File: src/rtl/match_controller.sv
`timescale 1ns/1ps
// Round/match sequencer for the two-player fighter: start, countdown, fight,
// round end and match end, with the round clock and best-of-N scoring.
module match_controller #(
    parameter int TICKS_PER_SEC     = 20,
    parameter int ROUND_SECONDS     = 99,
    parameter int COUNTDOWN_SECONDS = 3,
    parameter int ROUNDS_TO_WIN     = 2,
    parameter int KO_HOLD_TICKS     = 40,
    parameter int RESET_TICKS       = 2
) (
    input  logic       clk,
    input  logic       reset_n,
    input  logic       tick,
    input  logic       start_btn,
    input  logic       abort,
    input  logic [8:0] health_1,
    input  logic [8:0] health_2,
    output logic       round_reset,
    output logic       freeze,
    output logic [2:0] phase,
    output logic [1:0] countdown,
    output logic [6:0] round_time,
    output logic [1:0] p1_rounds,
    output logic [1:0] p2_rounds,
    output logic [1:0] round_winner,
    output logic [1:0] match_winner
);

    typedef enum logic [2:0] {
        S_IDLE       = 3'd0,
        S_RESET      = 3'd1,
        S_COUNTDOWN  = 3'd2,
        S_FIGHT      = 3'd3,
        S_ROUND_END  = 3'd4,
        S_MATCH_OVER = 3'd5
    } state_t;

    localparam int CD_TICKS = COUNTDOWN_SECONDS * TICKS_PER_SEC;
    localparam int MAX_A    = (CD_TICKS > KO_HOLD_TICKS) ? CD_TICKS : KO_HOLD_TICKS;
    localparam int MAX_B    = (RESET_TICKS > TICKS_PER_SEC) ? RESET_TICKS : TICKS_PER_SEC;
    localparam int TMAX     = (MAX_A > MAX_B) ? MAX_A : MAX_B;
    localparam int TW       = $clog2(TMAX + 1);

    localparam logic [TW-1:0] RESET_LAST = TW'(RESET_TICKS - 1);
    localparam logic [TW-1:0] CD_LAST    = TW'(CD_TICKS - 1);
    localparam logic [TW-1:0] SEC_LAST   = TW'(TICKS_PER_SEC - 1);
    localparam logic [TW-1:0] HOLD_LAST  = TW'(KO_HOLD_TICKS - 1);
    localparam logic [TW-1:0] TPS        = TW'(TICKS_PER_SEC);
    localparam logic [1:0]    TARGET     = 2'(ROUNDS_TO_WIN);
    localparam logic [1:0]    CD_START   = 2'(COUNTDOWN_SECONDS);
    localparam logic [6:0]    ROUND_INIT = 7'(ROUND_SECONDS);

    state_t        state, state_n;
    logic [TW-1:0] tcnt, tcnt_n;
    logic [1:0]    btn_sync;
    logic          btn_prev;
    logic          start_pending;
    logic          start_edge, start_req;
    logic [6:0]    time_n;
    logic [1:0]    p1_n, p2_n, rw_n, mw_n, winner;
    logic          rr_n, fr_n;
    logic [1:0]    cd_n;

    // Raw button is asynchronous to clk; synchronise before edge detection.
    assign start_edge = btn_sync[1] & ~btn_prev;
    assign start_req  = start_pending | start_edge;

    always_ff @(posedge clk) begin
        if (!reset_n) begin
            state         <= S_IDLE;
            tcnt          <= '0;
            btn_sync      <= '0;
            btn_prev      <= 1'b0;
            start_pending <= 1'b0;
            round_time    <= ROUND_INIT;
            p1_rounds     <= '0;
            p2_rounds     <= '0;
            round_winner  <= '0;
            match_winner  <= '0;
            phase         <= S_IDLE;
            round_reset   <= 1'b1;
            freeze        <= 1'b1;
            countdown     <= '0;
        end else begin
            btn_sync <= {btn_sync[0], start_btn};
            btn_prev <= btn_sync[1];
            if (abort || tick)
                start_pending <= 1'b0;
            else if (start_edge)
                start_pending <= 1'b1;
            state        <= state_n;
            tcnt         <= tcnt_n;
            round_time   <= time_n;
            p1_rounds    <= p1_n;
            p2_rounds    <= p2_n;
            round_winner <= rw_n;
            match_winner <= mw_n;
            phase        <= state_n;
            round_reset  <= rr_n;
            freeze       <= fr_n;
            countdown    <= cd_n;
        end
    end

    always_comb begin
        state_n = state;
        tcnt_n  = tcnt;
        time_n  = round_time;
        p1_n    = p1_rounds;
        p2_n    = p2_rounds;
        rw_n    = round_winner;
        mw_n    = match_winner;
        winner  = 2'b00;
        if (tick) begin
            tcnt_n = tcnt + 1'b1;
            if (abort) begin
                state_n = S_IDLE;
            end else begin
                case (state)
                    S_IDLE:      if (start_req) state_n = S_RESET;
                    S_RESET:     if (tcnt == RESET_LAST) state_n = S_COUNTDOWN;
                    S_COUNTDOWN: if (tcnt == CD_LAST) state_n = S_FIGHT;
                    S_FIGHT: begin
                        if (tcnt == SEC_LAST) begin
                            tcnt_n = '0;
                            if (round_time != 7'd0) time_n = round_time - 7'd1;
                        end
                        // KO is checked before the clock so a simultaneous expiry resolves as KO.
                        if (health_1 == 9'd0 || health_2 == 9'd0) begin
                            state_n = S_ROUND_END;
                            winner  = {health_1 == 9'd0, health_2 == 9'd0};
                        end else if (time_n == 7'd0) begin
                            state_n = S_ROUND_END;
                            if (health_1 > health_2)      winner = 2'b01;
                            else if (health_2 > health_1) winner = 2'b10;
                            else                          winner = 2'b11;
                        end
                    end
                    S_ROUND_END: begin
                        if (tcnt == HOLD_LAST) begin
                            if (p1_rounds >= TARGET || p2_rounds >= TARGET) begin
                                state_n = S_MATCH_OVER;
                                mw_n    = {p2_rounds >= TARGET, p1_rounds >= TARGET};
                            end else begin
                                state_n = S_RESET;
                            end
                        end
                    end
                    S_MATCH_OVER: if (start_req) state_n = S_IDLE;
                    default:      state_n = S_IDLE;
                endcase
            end
            if (state_n != state || state_n == S_IDLE || state_n == S_MATCH_OVER)
                tcnt_n = '0;
            if (state_n == S_RESET && state != S_RESET) begin
                time_n = ROUND_INIT;
                rw_n   = '0;
            end
            if (state_n == S_ROUND_END && state == S_FIGHT) begin
                rw_n = winner;
                if (winner[0] && p1_rounds != 2'd3) p1_n = p1_rounds + 2'd1;
                if (winner[1] && p2_rounds != 2'd3) p2_n = p2_rounds + 2'd1;
            end
            if (state_n == S_IDLE) begin
                p1_n = '0;
                p2_n = '0;
                rw_n = '0;
                mw_n = '0;
            end
        end
    end

    // Outputs are decoded from the next state so they register alongside it.
    always_comb begin
        rr_n = 1'b0;
        fr_n = 1'b1;
        cd_n = '0;
        case (state_n)
            S_IDLE, S_RESET: rr_n = 1'b1;
            S_COUNTDOWN:     cd_n = CD_START - 2'(tcnt_n / TPS);
            S_FIGHT:         fr_n = 1'b0;
            default:         ;
        endcase
    end

endmodule

File: config.mk
export PLATFORM = asap7
export DESIGN_NAME = match_controller
export DESIGN_NICKNAME = d
export VERILOG_FILES = /design/src/rtl/match_controller.sv
export SDC_FILE = /design/constraint.sdc
export NUM_CORES = 1
export LEC_CHECK = 0
export ABC_AREA = 1
export CAP_MARGIN = 20
export CORE_MARGIN = 2
export CORE_UTILIZATION = 58
export CORNER = WC
export CTS_BUF_LIST = BUFx16f_ASAP7_75t_R
export CTS_CLUSTER_DIAMETER = 50
export DETAILED_ROUTE_END_ITERATION = 16
export DONT_BUFFER_PORTS = 1
export PLACE_DENSITY = 0.9
export SETUP_SLACK_MARGIN = 15.0
export SLEW_MARGIN = 10
export SYNTH_ARGS = -nofsm -noshare
export SYNTH_HDL_FRONTEND = slang
export SYNTH_SLANG_ARGS = --single-unit
File: constraint.sdc
# times in ps, capacitances in fF
create_clock -name clk -period 570 [get_ports clk]
set_input_delay 28.5 -clock clk [delete_from_list [all_inputs] [get_ports clk]]
set_output_delay 28.5 -clock clk [all_outputs]
set_load 1 [all_outputs]
# Word-level counts from Yosys, hierarchy flattened
# Index checks and enable logic that the tools add are counted.
dict set report op_classes {
  bitwise 4
  n_addsub 5
  n_reduce_logical 32
  n_div 1
  mul 0
  n_mux 48
  order_cmp 4
  shift 0
  eq_ne 21
}
# cell count
set op_table {}
lappend op_table {{$mux 7} 8}
lappend op_table {{$mux 2} 20}
lappend op_table {{$mux 3} 11}
lappend op_table {{$mux 6} 5}
lappend op_table {{$gt 9x9->1} 2}
lappend op_table {{$logic_not 9->1} 2}
lappend op_table {{$pmux 3 s6} 1}
lappend op_table {{$reduce_bool 2->1} 7}
lappend op_table {{$eq 3x2->1 const B} 4}
lappend op_table {{$eq 3x3->1 const B} 4}
lappend op_table {{$eq 6x6->1 const B} 2}
lappend op_table {{$eq 3x1->1 const B} 3}
lappend op_table {{$logic_not 3->1} 3}
lappend op_table {{$reduce_and 3->1} 3}
lappend op_table {{$logic_not 7->1} 1}
lappend op_table {{$reduce_bool 7->1} 1}
lappend op_table {{$sub 7x1->7 const B} 1}
lappend op_table {{$add 6x1->6 const B} 1}
lappend op_table {{$div 6x5->6 const B} 1}
lappend op_table {{$eq 6x1->1 const B} 1}
lappend op_table {{$eq 6x5->1 const B} 1}
lappend op_table {{$logic_or 1x1->1} 5}
lappend op_table {{$reduce_and 5->1} 1}
lappend op_table {{$add 2x1->2 const B} 2}
lappend op_table {{14 further kinds} 25}
dict set report word_totals {
  word_cells 128
  output_inout_bits 22
  input_bits 23
  ramBits 0
  latchBits 0
  reg_bits 32
  n_memories 0
  rom_bits 0
}

# Longest topological paths before layout
# Gate-level depths: netlist of the first run.
dict set report depth {
  word_depth 19
  depth_mapped 19
  mapped_depth_nobuf 19
}

# Worst setup path after synthesis of the first run
# No wires, ideal clock.
dict set report synth_timing {
  path_type {register -> register}
  from {register round_time[0]}
  to {register countdown[0]}
  arrival_time_ps 615.7
  t_required_ps 540.6
  setup_ps 29.4
  period_less_slack_ps 645.1
  n_path_buf 0
  stages_incl_launch_ff 17
  path_slack_ps -75.1
  path_cell_list {DFFHQNx1 NAND2x2 NOR2x1 AND2x2 NAND2x2 AOI211x1 NAND3x1 AOI21x1 AOI21x1 NOR2x2 NOR2x2 INVx2 OAI21x1 NAND2x2 OAI21x1 NOR2x1 NOR2x2}
}
dict set report synth_between {
  elab_chain_len 19
  word_cells_on_any_way 25
  cone_classes {add/sub: 2; div: 1; eq/ne: 3; mux: 13; reduce/logical: 6}
}
# item line
set synth_lines {}
lappend synth_lines {{start: declaration} 23} ;# output logic [6:0] round_time,
lappend synth_lines {{start signal: assignment} 94} ;# round_time <= time_n;
lappend synth_lines {{$sub 7x1->7 or $reduce_bool 7->1 (tied branches)} 127} ;# if (round_time != 7'd0) time_n = round_time - 7'd1;
lappend synth_lines {{$mux 7} 127}
lappend synth_lines {{$mux 7 (*)} 125} ;# if (tcnt == SEC_LAST) begin
lappend synth_lines {{$mux 7 (*)} 120} ;# case (state)
lappend synth_lines {{$mux 7 (*)} 117} ;# if (abort) begin
lappend synth_lines {{$mux 7 (*)} 115} ;# if (tick) begin
lappend synth_lines {{$logic_not 7->1 (*)} 133} ;# end else if (time_n == 7'd0) begin
lappend synth_lines {{$mux 3 (*)} 133}
lappend synth_lines {{(+2 left out)} --}
lappend synth_lines {{$mux 3 (*)} 117}
lappend synth_lines {{$mux 3 (*)} 115}
lappend synth_lines {{$ne 3x3->1 or $logic_not 3->1 (tied branches)} 154} ;# if (state_n != state || state_n == S_IDLE || state_n == S_MATCH_OVER)
lappend synth_lines {{$logic_or 1x1->1 (2 in series)} 154}
lappend synth_lines {{$mux 6} 154}
lappend synth_lines {{$mux 6} 115}
lappend synth_lines {{$div 6x5->6} 181} ;# S_COUNTDOWN: cd_n = CD_START - 2'(tcnt_n / TPS);
lappend synth_lines {{$sub 2x2->2} 181}
lappend synth_lines {{end signal: assignment} 102} ;# countdown <= cd_n;
lappend synth_lines {{end: declaration} 22} ;# output logic [1:0] countdown,
# Mark *: on every way between the ends. The rest lies on a longest branch, timed or not. The select of a mux whose other input is x is not followed.
# A chain may end at the register's enable or synchronous reset.

# Final worst setup path of the first run
dict set report layout_timing {
  from {register tcnt[0]}
  to {register round_time[1]}
}
dict set report layout_between {
  elab_chain_len 15
  word_cells_on_any_way 25
  cone_classes {eq/ne: 6; mux: 15; reduce/logical: 4}
}
# item line
set layout_lines {}
lappend layout_lines {{start: declaration} 55} ;# logic [TW-1:0] tcnt, tcnt_n;
lappend layout_lines {{start signal: assignment} 93} ;# tcnt <= tcnt_n;
lappend layout_lines {{$eq 6x5->1} 125}
lappend layout_lines {{$mux 7} 125}
lappend layout_lines {{$mux 7} 120}
lappend layout_lines {{$mux 7} 117}
lappend layout_lines {{$mux 7} 115}
lappend layout_lines {{$logic_not 7->1} 133}
lappend layout_lines {{$mux 3} 133}
lappend layout_lines {{$mux 3} 130} ;# if (health_1 == 9'd0 || health_2 == 9'd0) begin
lappend layout_lines {{$pmux 3 s6} 120}
lappend layout_lines {{$mux 3} 117}
lappend layout_lines {{$mux 3} 115}
lappend layout_lines {{$eq 3x1->1} 156} ;# if (state_n == S_RESET && state != S_RESET) begin
lappend layout_lines {{$logic_and 1x1->1} 156}
lappend layout_lines {{$ne 2x1->1 (no line) or $reduce_bool 2->1 (tied branches)} --}
lappend layout_lines {{$reduce_and 3->1 (no line)} --}
# Parallel ways exist; a longest one is shown, timed or not. The select of a mux whose other input is x is not followed.

==> flow_summary.toml, run 1 <==
[detailed_routing]
via_count = 3449
routed_via_density = 6.582
routed_wl_microns = 974
first_pass_iters = 4
routedWlPerCell_microns = 1.859
remaining_drc_errors = 0
drt-initial-drc-count = 43
ant_nets = 0

[critical_path]
timing.rr.end = "round_time[1]"
cp-start-kind = "flip-flop"
worst-path-buf-inv = 3
path_common_cell = "OAI21x1"
end_kind = "flip-flop"
path_class = "reg -> reg"
cp.arrival_ps = 667
slowest_delay_ps = 89
worstSetupPathDepth = 17
cp_data_required_time_ps = 602
crit_family = "simple AND/OR/NAND/NOR gates"
r2r_start = "tcnt[0]"
crit_fanout = 8
reg2reg_slack_ps = -65
crit_start = "tcnt[0]"
path_cells = "NOR2x2, NAND3x2, BUFx3, OAI21x1, NAND2x1, OAI21x1, NAND2x1, OAI21x1, AOI21x1, NOR2x2, BUFx6f, NOR3x2, AO21x1, NAND2x2, INVx5, OAI21x1, NAND3x1"
reg2reg_depth = 17
endpoint = "round_time[1]"
cpMaxStageDelayCell = "DFFHQNx1"

[status]
violations = "hold timing, setup timing"
status = "finished with violations"

[timing]
worst_slew_pin_slew_ps = 179.0
slew_headroom_pct = 44.05
fin_skew_ps = 3.600
hold_violations = 10
rsz0062_at_grt = "yes"
fin_worst_hold_slack_ps = -29.61
drv_slew = 0
setup_viol = 23
fmax_ghz = 1.574
period_needed_ps = 635.3
setup_ws_ps = -65.27
setup_tns_ps = -1029
post-route-period-util_pct = 111.5

[placement]
portBuffers = 0
dp_slack_ps = -55.57
gp_congestion = 0.5770
dp_cells = 497
dp_hpwl_microns = 723.2

[clock_tree]
clockRootBuffer = "BUFx16f"
cts_sinks = 32
ctsHtreeMaxLevel = 2
cts_buffer_depth = 2
numCtsBuffers = 5
hold_buffers = 5
clk_latency_ps = 56
cts_tree = "built"
clk_pin_slew_ps = 16

[logic_synthesis]
ys_dominant_reg_cell = "DFFHQNx1"
synth_nets = 395
synth.cell_area_sq_um = 40.14
ys_seq_elements = 32
ys_seq_area_share_pct = 23.25
yosys_warnings = 1
syn_inst = 372
async_flop_share_pct = 0
synth.distinct_cells = 33
postSynthAreaPerCell_sq_um = 0.1079

[finish]
design.final.nets = 486
post-route-util_pct = 75.97
final_common_cell = "BUFx2"
finalNonFillerCells = 524
diodes = 0
syn_to_final_growth_pct = 26.66
drive_gt1_share_pct = 36.64
layout_common_cells = "BUFx2 (79), INVx1 (74), NAND2x1 (38)"

[hold_path]
hold_class = "in -> reg"

[floorplan]
die_w_microns = 12.32
io_pins = 45
initial_core_util_pct = 59.98
core-area_sq_um = 66.92
row_count = 30
die_y_microns = 12.32
die-area_sq_um = 151.7

[power]
power_density_mw_per_mm2 = 3738
power_leakage_uw = 0.6948
ir_worst_vdd_mv = 1.533

[run]
cap_viol_max_count = 0

[grt]
grt-ovfl-total = 0
grt_pass1_vias = 3326
grt_use_total_pct = 7.963
grt_max_degree = 18
grt_pass1_wl_microns = 1554
synthesized netlist by cell type (2+ instances only):
| library cell | number | area, sq um |
|---|---|---|
| XNOR2x2 | 2 | 0.3208 |
| BUFx2 | 8 | 0.5832 |
| AND2x2 | 15 | 1.312 |
| AO21x1 | 20 | 1.750 |
| OA211x2 | 2 | 0.2333 |
| NOR3x1 | 2 | 0.3208 |
| NOR2x1 | 37 | 3.237 |
| NAND2x2 | 5 | 0.7290 |
| AOI22x1 | 2 | 0.2916 |
| AND5x1 | 2 | 0.2333 |
| INVx1 | 76 | 3.324 |
| AOI21x1 | 23 | 2.683 |
| OR3x1 | 10 | 0.8748 |
| AND3x1 | 16 | 1.400 |
| NOR2x2 | 7 | 1.021 |
| DFFHQNx1 | 32 | 9.331 |
| XOR2x2 | 7 | 1.123 |
| NAND3x1 | 10 | 1.604 |
| OA21x2 | 12 | 1.225 |
| NAND2x1 | 39 | 3.412 |
| MAJx2 | 2 | 0.2624 |
| INVx2 | 8 | 0.4666 |
| OAI21x1 | 21 | 2.449 |
| AND4x1 | 5 | 0.5103 |
kinds of logic (layout without fill, tap and decap cells):
family	after synthesis	after routing	share of synthesized area [%]
XOR/XNOR	9	9	3.596
adder cells (fa/ha/maj)	2	2	0.6538
AND/OR/NAND/NOR	154	154	39.08
flip-flops	32	32	23.25
buffers and inverters	93	185	11.15
AO/OA/AOI/OAI	82	82	22.27
area by class of cell:
cell class                      count  area (sq um)
Tap cell                           60         1.750
Clock buffer                        7         2.245
Inverter                           85         3.937
Sequential cell                    32         9.331
Multi-Input combinational cell    247         26.52
Timing Repair Buffer               92         6.955
Clock inverter                      1        0.1021
Fill cell                         275         16.08
registers in the layout (all words and copies together), names as in the netlist:
signal	count
p1_rounds	2
start_pending	1
round_time	7
round_winner	2
countdown	2
tcnt	6
round_reset	1
state	3
match_winner	2
p2_rounds	2
btn_sync	2
btn_prev	1
freeze	1
routing by layer:
layer | routed length, microns | GRT usage, % | vias to the layer above
M7 | 0 | 0 | -
M3 | 521 | 18.58 | 263
M6 | 0 | 0 | 0
M1 | - | - | 1353
M5 | 35 | 2.076 | 0
M2 | 288 | 13.91 | 1801
M4 | 128 | 3.682 | 32
worst reg2reg max path, stage by stage, from the launching register on:
cell and delay [ps]:
DFFHQNx1 89, NOR2x2 38, NAND3x2 48, BUFx3 39, OAI21x1 15, NAND2x1 24
OAI21x1 27, NAND2x1 32, OAI21x1 21, AOI21x1 37, NOR2x2 32, BUFx6f 33
NOR3x2 18, AO21x1 37, NAND2x2 36, INVx5 33, OAI21x1 26, NAND3x1 27
how the worst min path moves through the flow:
stage / start / endpoint / slack [ps] / depth (start not counted)
2_1_floorplan: start_btn / btn_sync[0] / 38 / 1
3_3_place_gp: reset_n / round_time[1] / 28 / 1
3_5_place_dp: reset_n / round_time[5] / 29 / 1
4_1_cts: reset_n / round_time[5] / -31 / 1
5_1_grt: reset_n / round_time[1] / -31 / 1
6_report: reset_n / round_time[0] / -30 / 1
what timing repair did:
action	CTS	global route
hold endpoints to repair	17	11
endpoints found under the setup margin	24	27
pin swaps	23	16
setup buffers	10	5
resized for setup	8	8
stage by stage:
stage               hold slack [ps]  power [uW]  area [sq um]
global placement              27.89       94.79         46.73
detailed placement            28.58       95.60         46.73
global route                 -31.08       194.2         50.84
floorplan                     38.13       89.24         40.15
finish                       -29.61       190.0         50.84
CTS                          -30.88       188.9         50.34
where the power goes:
group,internal [uW],switching [uW]
clock,66.7,26.2
combinational,17.7,20.9
sequential,56.2,1.74
total,141,48.8
No activity file was read; power rests on OpenSTA's default activity.
==> run 2: changes to the inputs <==
CORE_UTILIZATION = 39   (was 58)
PLACE_DENSITY = 0.69   (was 0.9)
==> run 2 against run 1 <==
Effect of this change:
- the flow finishes with violations (setup timing)
- critical path depth up 1
- routed wire length down 11%
- sequential power about the same
- flip-flop and latch count unchanged
- design area down 1.8%
- worst hold slack better by 32 ps
- via count down 8.6%
- count of clock-buffer cells in the layout down 2
- largest power group unchanged
==> flow_summary.toml, run 2 (synthesis results as in run 1) <==
[status]
status = "finished with violations"
violations = "setup timing"

[timing]
fin_skew_ps = 3.407
post-route-period-util_pct = 107.9
setup_ws_ps = -44.84
period_needed_ps = 614.8
fmax_ghz = 1.626
drv_slew = 0
rsz0062_at_grt = "yes"
worst_slew_pin_slew_ps = 193.6
hold_violations = 0
slew_headroom_pct = 39.50
setup_viol = 23

[detailed_routing]
ant_nets = 0
route.m3.wl_microns = 398
routed_via_density = 5.968
via_count = 3151
remaining_drc_errors = 0
first_pass_iters = 4
routedWlPerCell_microns = 1.638
wl_m2_microns = 336
drt-initial-drc-count = 22
routed_wl_microns = 865
wl_m4_microns = 110

[placement]
dp_slack_ps = -54.75
dp_cells = 512
portBuffers = 0
dp_hpwl_microns = 711.6
gp_congestion = 0.5661

[clock_tree]
clk_pin_slew_ps = 14
cts_sinks = 32
clockRootBuffer = "BUFx16f"
clk_latency_ps = 56
cts_buffer_depth = 2
ctsHtreeMaxLevel = 2
numCtsBuffers = 5
cts_tree = "built"

[power]
internal-power_uw = 122.1
pwr-share-seq_pct = 34.5
power_leakage_uw = 0.6641
power_density_mw_per_mm2 = 3365
power.switching_uw = 45.25
power_frac_comb_pct = 22.9
ir_worst_vdd_mv = 1.437
switching_share_pct = 26.93
pwr-share-clk_pct = 42.6
design_power_total_uw = 168.0

[finish]
largest_reg_flops = 7
finalNonFillerCells = 528
final_common_cell = "INVx1"
post-route-util_pct = 51.15
largestRegisters = "round_time (7), tcnt (6), state (3)"
layout_common_cells = "INVx1 (75), BUFx2 (70), NAND2x1 (39)"
design.final.nets = 478
regMostFlops = "round_time"
syn_to_final_growth_pct = 24.41
drive_gt1_share_pct = 34.87
diodes = 0

[run]
cap_viol_max_count = 0

[critical_path]
cp.arrival_ps = 650
crit_fanout = 3
cp_data_required_time_ps = 605
end_kind = "flip-flop"
path_class = "reg -> reg"
cp-start-kind = "flip-flop"

[grt]
grt_pass1_wl_microns = 1370
grt_use_total_pct = 5.266
grt-ovfl-total = 0
grt_pass1_vias = 2998
grt_max_degree = 17

[floorplan]
die_w_microns = 14.14
die_y_microns = 14.14
io_pins = 45
initial_core_util_pct = 41.11
row_count = 36
die-area_sq_um = 200.1
core-area_sq_um = 97.63

[hold_path]
hold_class = "in -> reg"
-- run 2: cell count changes in the layout (fill, tap and decap cells not counted), sizes merged --
cell / change
BUF: -10
INV: +2
-- run 2: metrics by stage --
stage | cell area, sq um | hold WS, ps | TNS [ps]
floorplan | 40.15 | 38.13 | -1004
global placement | 47.34 | 27.79 | -762.8
detailed placement | 47.34 | 28.10 | -816.6
CTS | 49.43 | 1.325 | -603.9
global route | 49.94 | 2.631 | -1258
finish | 49.94 | 2.712 | -587.5
-- run 2: timing repair --
item	in CTS	in global routing
resized for setup	0	11
setup buffers	2	5
hold endpoints to repair	17	0
endpoints found under the setup margin	23	26
gates cloned	0	0
pin swaps	5	11
hold buffers	2	0
-- run 2: area by class of cell --
class	count	area, sq um
Inverter	85	3.937
Clock buffer	5	1.604
Tap cell	72	2.100
Fill cell	505	47.69
Sequential cell	32	9.331
Clock inverter	3	0.1750
Timing Repair Buffer	84	6.386
Multi-Input combinational cell	247	26.40
-- run 2: path summary, 6_finish.rpt --
kind | start | to | slack [ps] | depth (start not counted)
setup / recovery | round_time[1] | countdown[0] | -45 | 18
hold / removal | tick | p1_rounds[0] | 3 | 2
setup reg to reg | round_time[1] | countdown[0] | -45 | 18
hold reg to reg | btn_sync[0] | btn_sync[1] | 74 | 1
-- run 2: worst max-delay path, cell delays in order (launching register included) --
cell and delay (ps):
DFFHQNx1 89, NAND2x2 33, INVx1 22, NAND2x1 30
NOR2x1 29, OAI21x1 31, NOR2x1 30, NAND2x1 34
OAI21x1 21, AOI21x1 37, NOR2x2 36, NOR2x2 28
NOR2x2 24, INVx2 18, OAI21x1 28, BUFx3 40
NAND3x1 21, OAI21x1 25, NOR2x2 18
-- run 2: power groups by stage --
stage / Clock [uW] / Combinational (uW) / Sequential (uW)
after global routing: 74.4 / 40.4 / 58.1
after CTS: 72.4 / 37.7 / 58.0
final: 71.7 / 38.4 / 58.0
after global placement: 0 / 36.6 / 59.2
after detailed placement: 0 / 36.9 / 59.2
after floorplan: 0 / 29.7 / 59.5
-- run 2: metal layers --
| layer | share of wire [%] | global-route usage [%] | vias up |
|---|---|---|---|
| M1 | - | - | 1337 |
| M2 | 39 | 11.09 | 1638 |
| M3 | 46 | 10.27 | 158 |
| M4 | 13 | 3.030 | 18 |
| M5 | 2.3 | 1.326 | 0 |
| M6 | 0 | 0 | 0 |
| M7 | 0 | 0 | - |
==> run 3: changes to the inputs <==
ABC_AREA = unset   (was 1)
==> run 3 against run 2 <==
Effect of this change:
- the run still ends with setup timing unresolved
- non-clock buffer count shrank 1
- worst hold slack lost 0.62 ps
- via count shrank 6.7%
- first-iteration DRC count grew to 4.2 times the previous value
- critical path depth shrank 7
- clock skew shrank 0.74 ps
- combinational power shrank 33%
- count of clock-buffer cells in the layout grew 1
- critical endpoint unchanged
- largest power group unchanged
==> flow_summary.toml, run 3 <==
[status]
status = "finished with violations"
violations = "setup timing"

[finish]
regMostFlops = "round_time"
post-route-util_pct = 52.19
postLayoutCellArea_sq_um = 44.76
largest_reg_flops = 7
syn_to_final_growth_pct = 28.99
diodes = 0
design.final.nets = 394
largestRegisters = "round_time (7), tcnt (6), state (3)"
nFillCells = 458
final_common_cell = "BUFx2"
layout_common_cells = "BUFx2 (57), INVx1 (41), DFFHQNx1 (32)"
drive_gt1_share_pct = 43.82

[floorplan]
core-area_sq_um = 85.76
die_y_microns = 13.43
initial_core_util_pct = 40.46
die-area_sq_um = 180.4
die_w_microns = 13.43
io_pins = 45
row_count = 34

[critical_path]
path_class = "reg -> reg"
reg2reg_slack_ps = -76
crit_family = "simple AND/OR/NAND/NOR gates"
cpMaxStageDelayCell = "DFFHQNx1"
end_kind = "flip-flop"
cp-start-kind = "flip-flop"
worst-path-buf-inv = 0
crit_fanout = 3
cp_data_required_time_ps = 617
slowest_delay_ps = 83
path_cells = "OR2x6, OR5x1, OA21x2, OR4x1, OA31x2, AO21x1, OR3x2, AND5x2, OA21x2, OR4x1, OA211x2"
cp.arrival_ps = 693

[placement]
dp_hpwl_microns = 661
dp_slack_ps = -89.88
gp_congestion = 0.5790
portBuffers = 0
post_dp_cell_area_sq_um = 40.28

[logic_synthesis]
ys_dominant_reg_cell = "DFFHQNx1"
ys_seq_elements = 32
postSynthAreaPerCell_sq_um = 0.1168
synth.distinct_cells = 38
synth_top_area_cell = "DFFHQNx1"
yosys-top-cells-area = "DFFHQNx1 (27%), INVx1 (5.3%), NAND2x1 (5.3%)"
yosysMostFrequentCell = "INVx1"
netlist.area_leader.share_pct = 26.89
synth_commonest_cells = "INVx1 (42), DFFHQNx1 (32), NAND2x1 (21)"
syn_inst = 297
ys_seq_area_share_pct = 26.89
synth.cell_area_sq_um = 34.70
async_flop_share_pct = 0
synth_nets = 320
yosys_warnings = 1

[detailed_routing]
routed_via_density = 6.680
via_count = 2939
wl_m4_microns = 115
drt-initial-drc-count = 92
wl_m2_microns = 298
route.m3.wl_microns = 416
first_pass_iters = 4
routedWlPerCell_microns = 1.959
ant_nets = 0
remaining_drc_errors = 0
routed_wl_microns = 862

[timing]
fin_worst_hold_slack_ps = 2.093
setup_ws_ps = -75.76
worst_slew_pin_slew_ps = 148.6
period_needed_ps = 645.8
post-route-period-util_pct = 113.3
hold_violations = 0
rsz0062_at_grt = "yes"
drv_slew = 0
fmax_ghz = 1.549
setup_viol = 25
fin_skew_ps = 2.668
slew_headroom_pct = 53.55

[clock_tree]
cts_tree = "built"
clk_pin_slew_ps = 14
cts_buffer_depth = 2
cts_sinks = 32
ctsHtreeMaxLevel = 2
clockRootBuffer = "BUFx16f"
numCtsBuffers = 5
clk_latency_ps = 55

[grt]
grt-ovfl-total = 0
grt_pass1_vias = 2755
grt_max_degree = 18
grt_use_total_pct = 5.605
grt_pass1_wl_microns = 1321

[power]
design_power_total_uw = 162.9
power_density_mw_per_mm2 = 3639
power_leakage_uw = 0.6494
ir_worst_vdd_mv = 1.802

[hold_path]
hold_class = "in -> reg"

[run]
cap_viol_max_count = 0
==> run 3: final timing paths <==
| path | cells past startpoint | startpoint | to |
|---|---|---|---|
| min | 2 | reset_n | p1_rounds[0] |
| max | 11 | tcnt[0] | countdown[0] |
| min reg2reg | 1 | btn_sync[0] | btn_sync[1] |
| max reg2reg | 11 | tcnt[0] | countdown[0] |
==> run 3: area by class of cell <==
class | count | area, sq um | area share, %
well taps | 68 | 1.983 | 4.430
flip-flops and latches | 32 | 9.331 | 20.85
inverters | 45 | 2.027 | 4.528
clock inverters | 2 | 0.1312 | 0.2932
multi-input cells | 204 | 22.35 | 49.93
clock buffers | 6 | 1.925 | 4.300
repair buffers | 83 | 7.013 | 15.67
==> run 3: per-layer routing <==
layer	up-vias	global-route usage (%)	share of wire [%]
M7	-	0	0
M6	0	0	0
M5	0	1.461	3.8
M4	37	3.314	13
M3	191	11.39	48
M2	1523	11.09	35
M1	1188	-	-
==> run 3: power by group <==
| part | leakage, uW | switching (uW) | internal (uW) |
|---|---|---|---|
| registers | 0.0872 | 0.606 | 54.4 |
| logic | 0.518 | 11.9 | 13.1 |
| clock network | 0.0442 | 24.7 | 57.4 |
| total | 0.649 | 37.3 | 125 |
==> run 3: cells by family (layout without fill, tap and decap cells) <==
kind of cell               after synthesis  after routing  share of synthesized area (%)
buffers and inverters                   61            136                          9.916
AOI/OAI and AO/OA                       78             78                          25.63
xor gates and xnor gates                 7              7                          3.235
adders and majority gates                3              3                          1.134
DFF                                     32             32                          26.89
and+or+nand+nor                        116            116                          33.19
==> run 3: what timing repair did <==
item,CTS,global route
hold buffers,3,0
gates resized for setup,12,22
endpoints found under the hold margin,13,0
setup buffers,5,11
pin swaps,8,14
cloned,0,0
setup endpoints to repair,27,27
==> run 3: worst register-to-register path, stage by stage, from the launching register on <==
cell	delay, ps
DFFHQNx1	83
OR2x6	47
OR5x1	65
OA21x2	44
OR4x1	60
OA31x2	47
AO21x1	43
OR3x2	57
AND5x2	42
OA21x2	35
OR4x1	59
OA211x2	55
==> run 3: metrics by stage <==
stage	setup TNS (ps)	instances
after CTS	-1223	432
after floorplan	-1322	297
final	-1165	440
after global routing	-1540	440
after global placement	-1336	416
after detailed placement	-1507	416
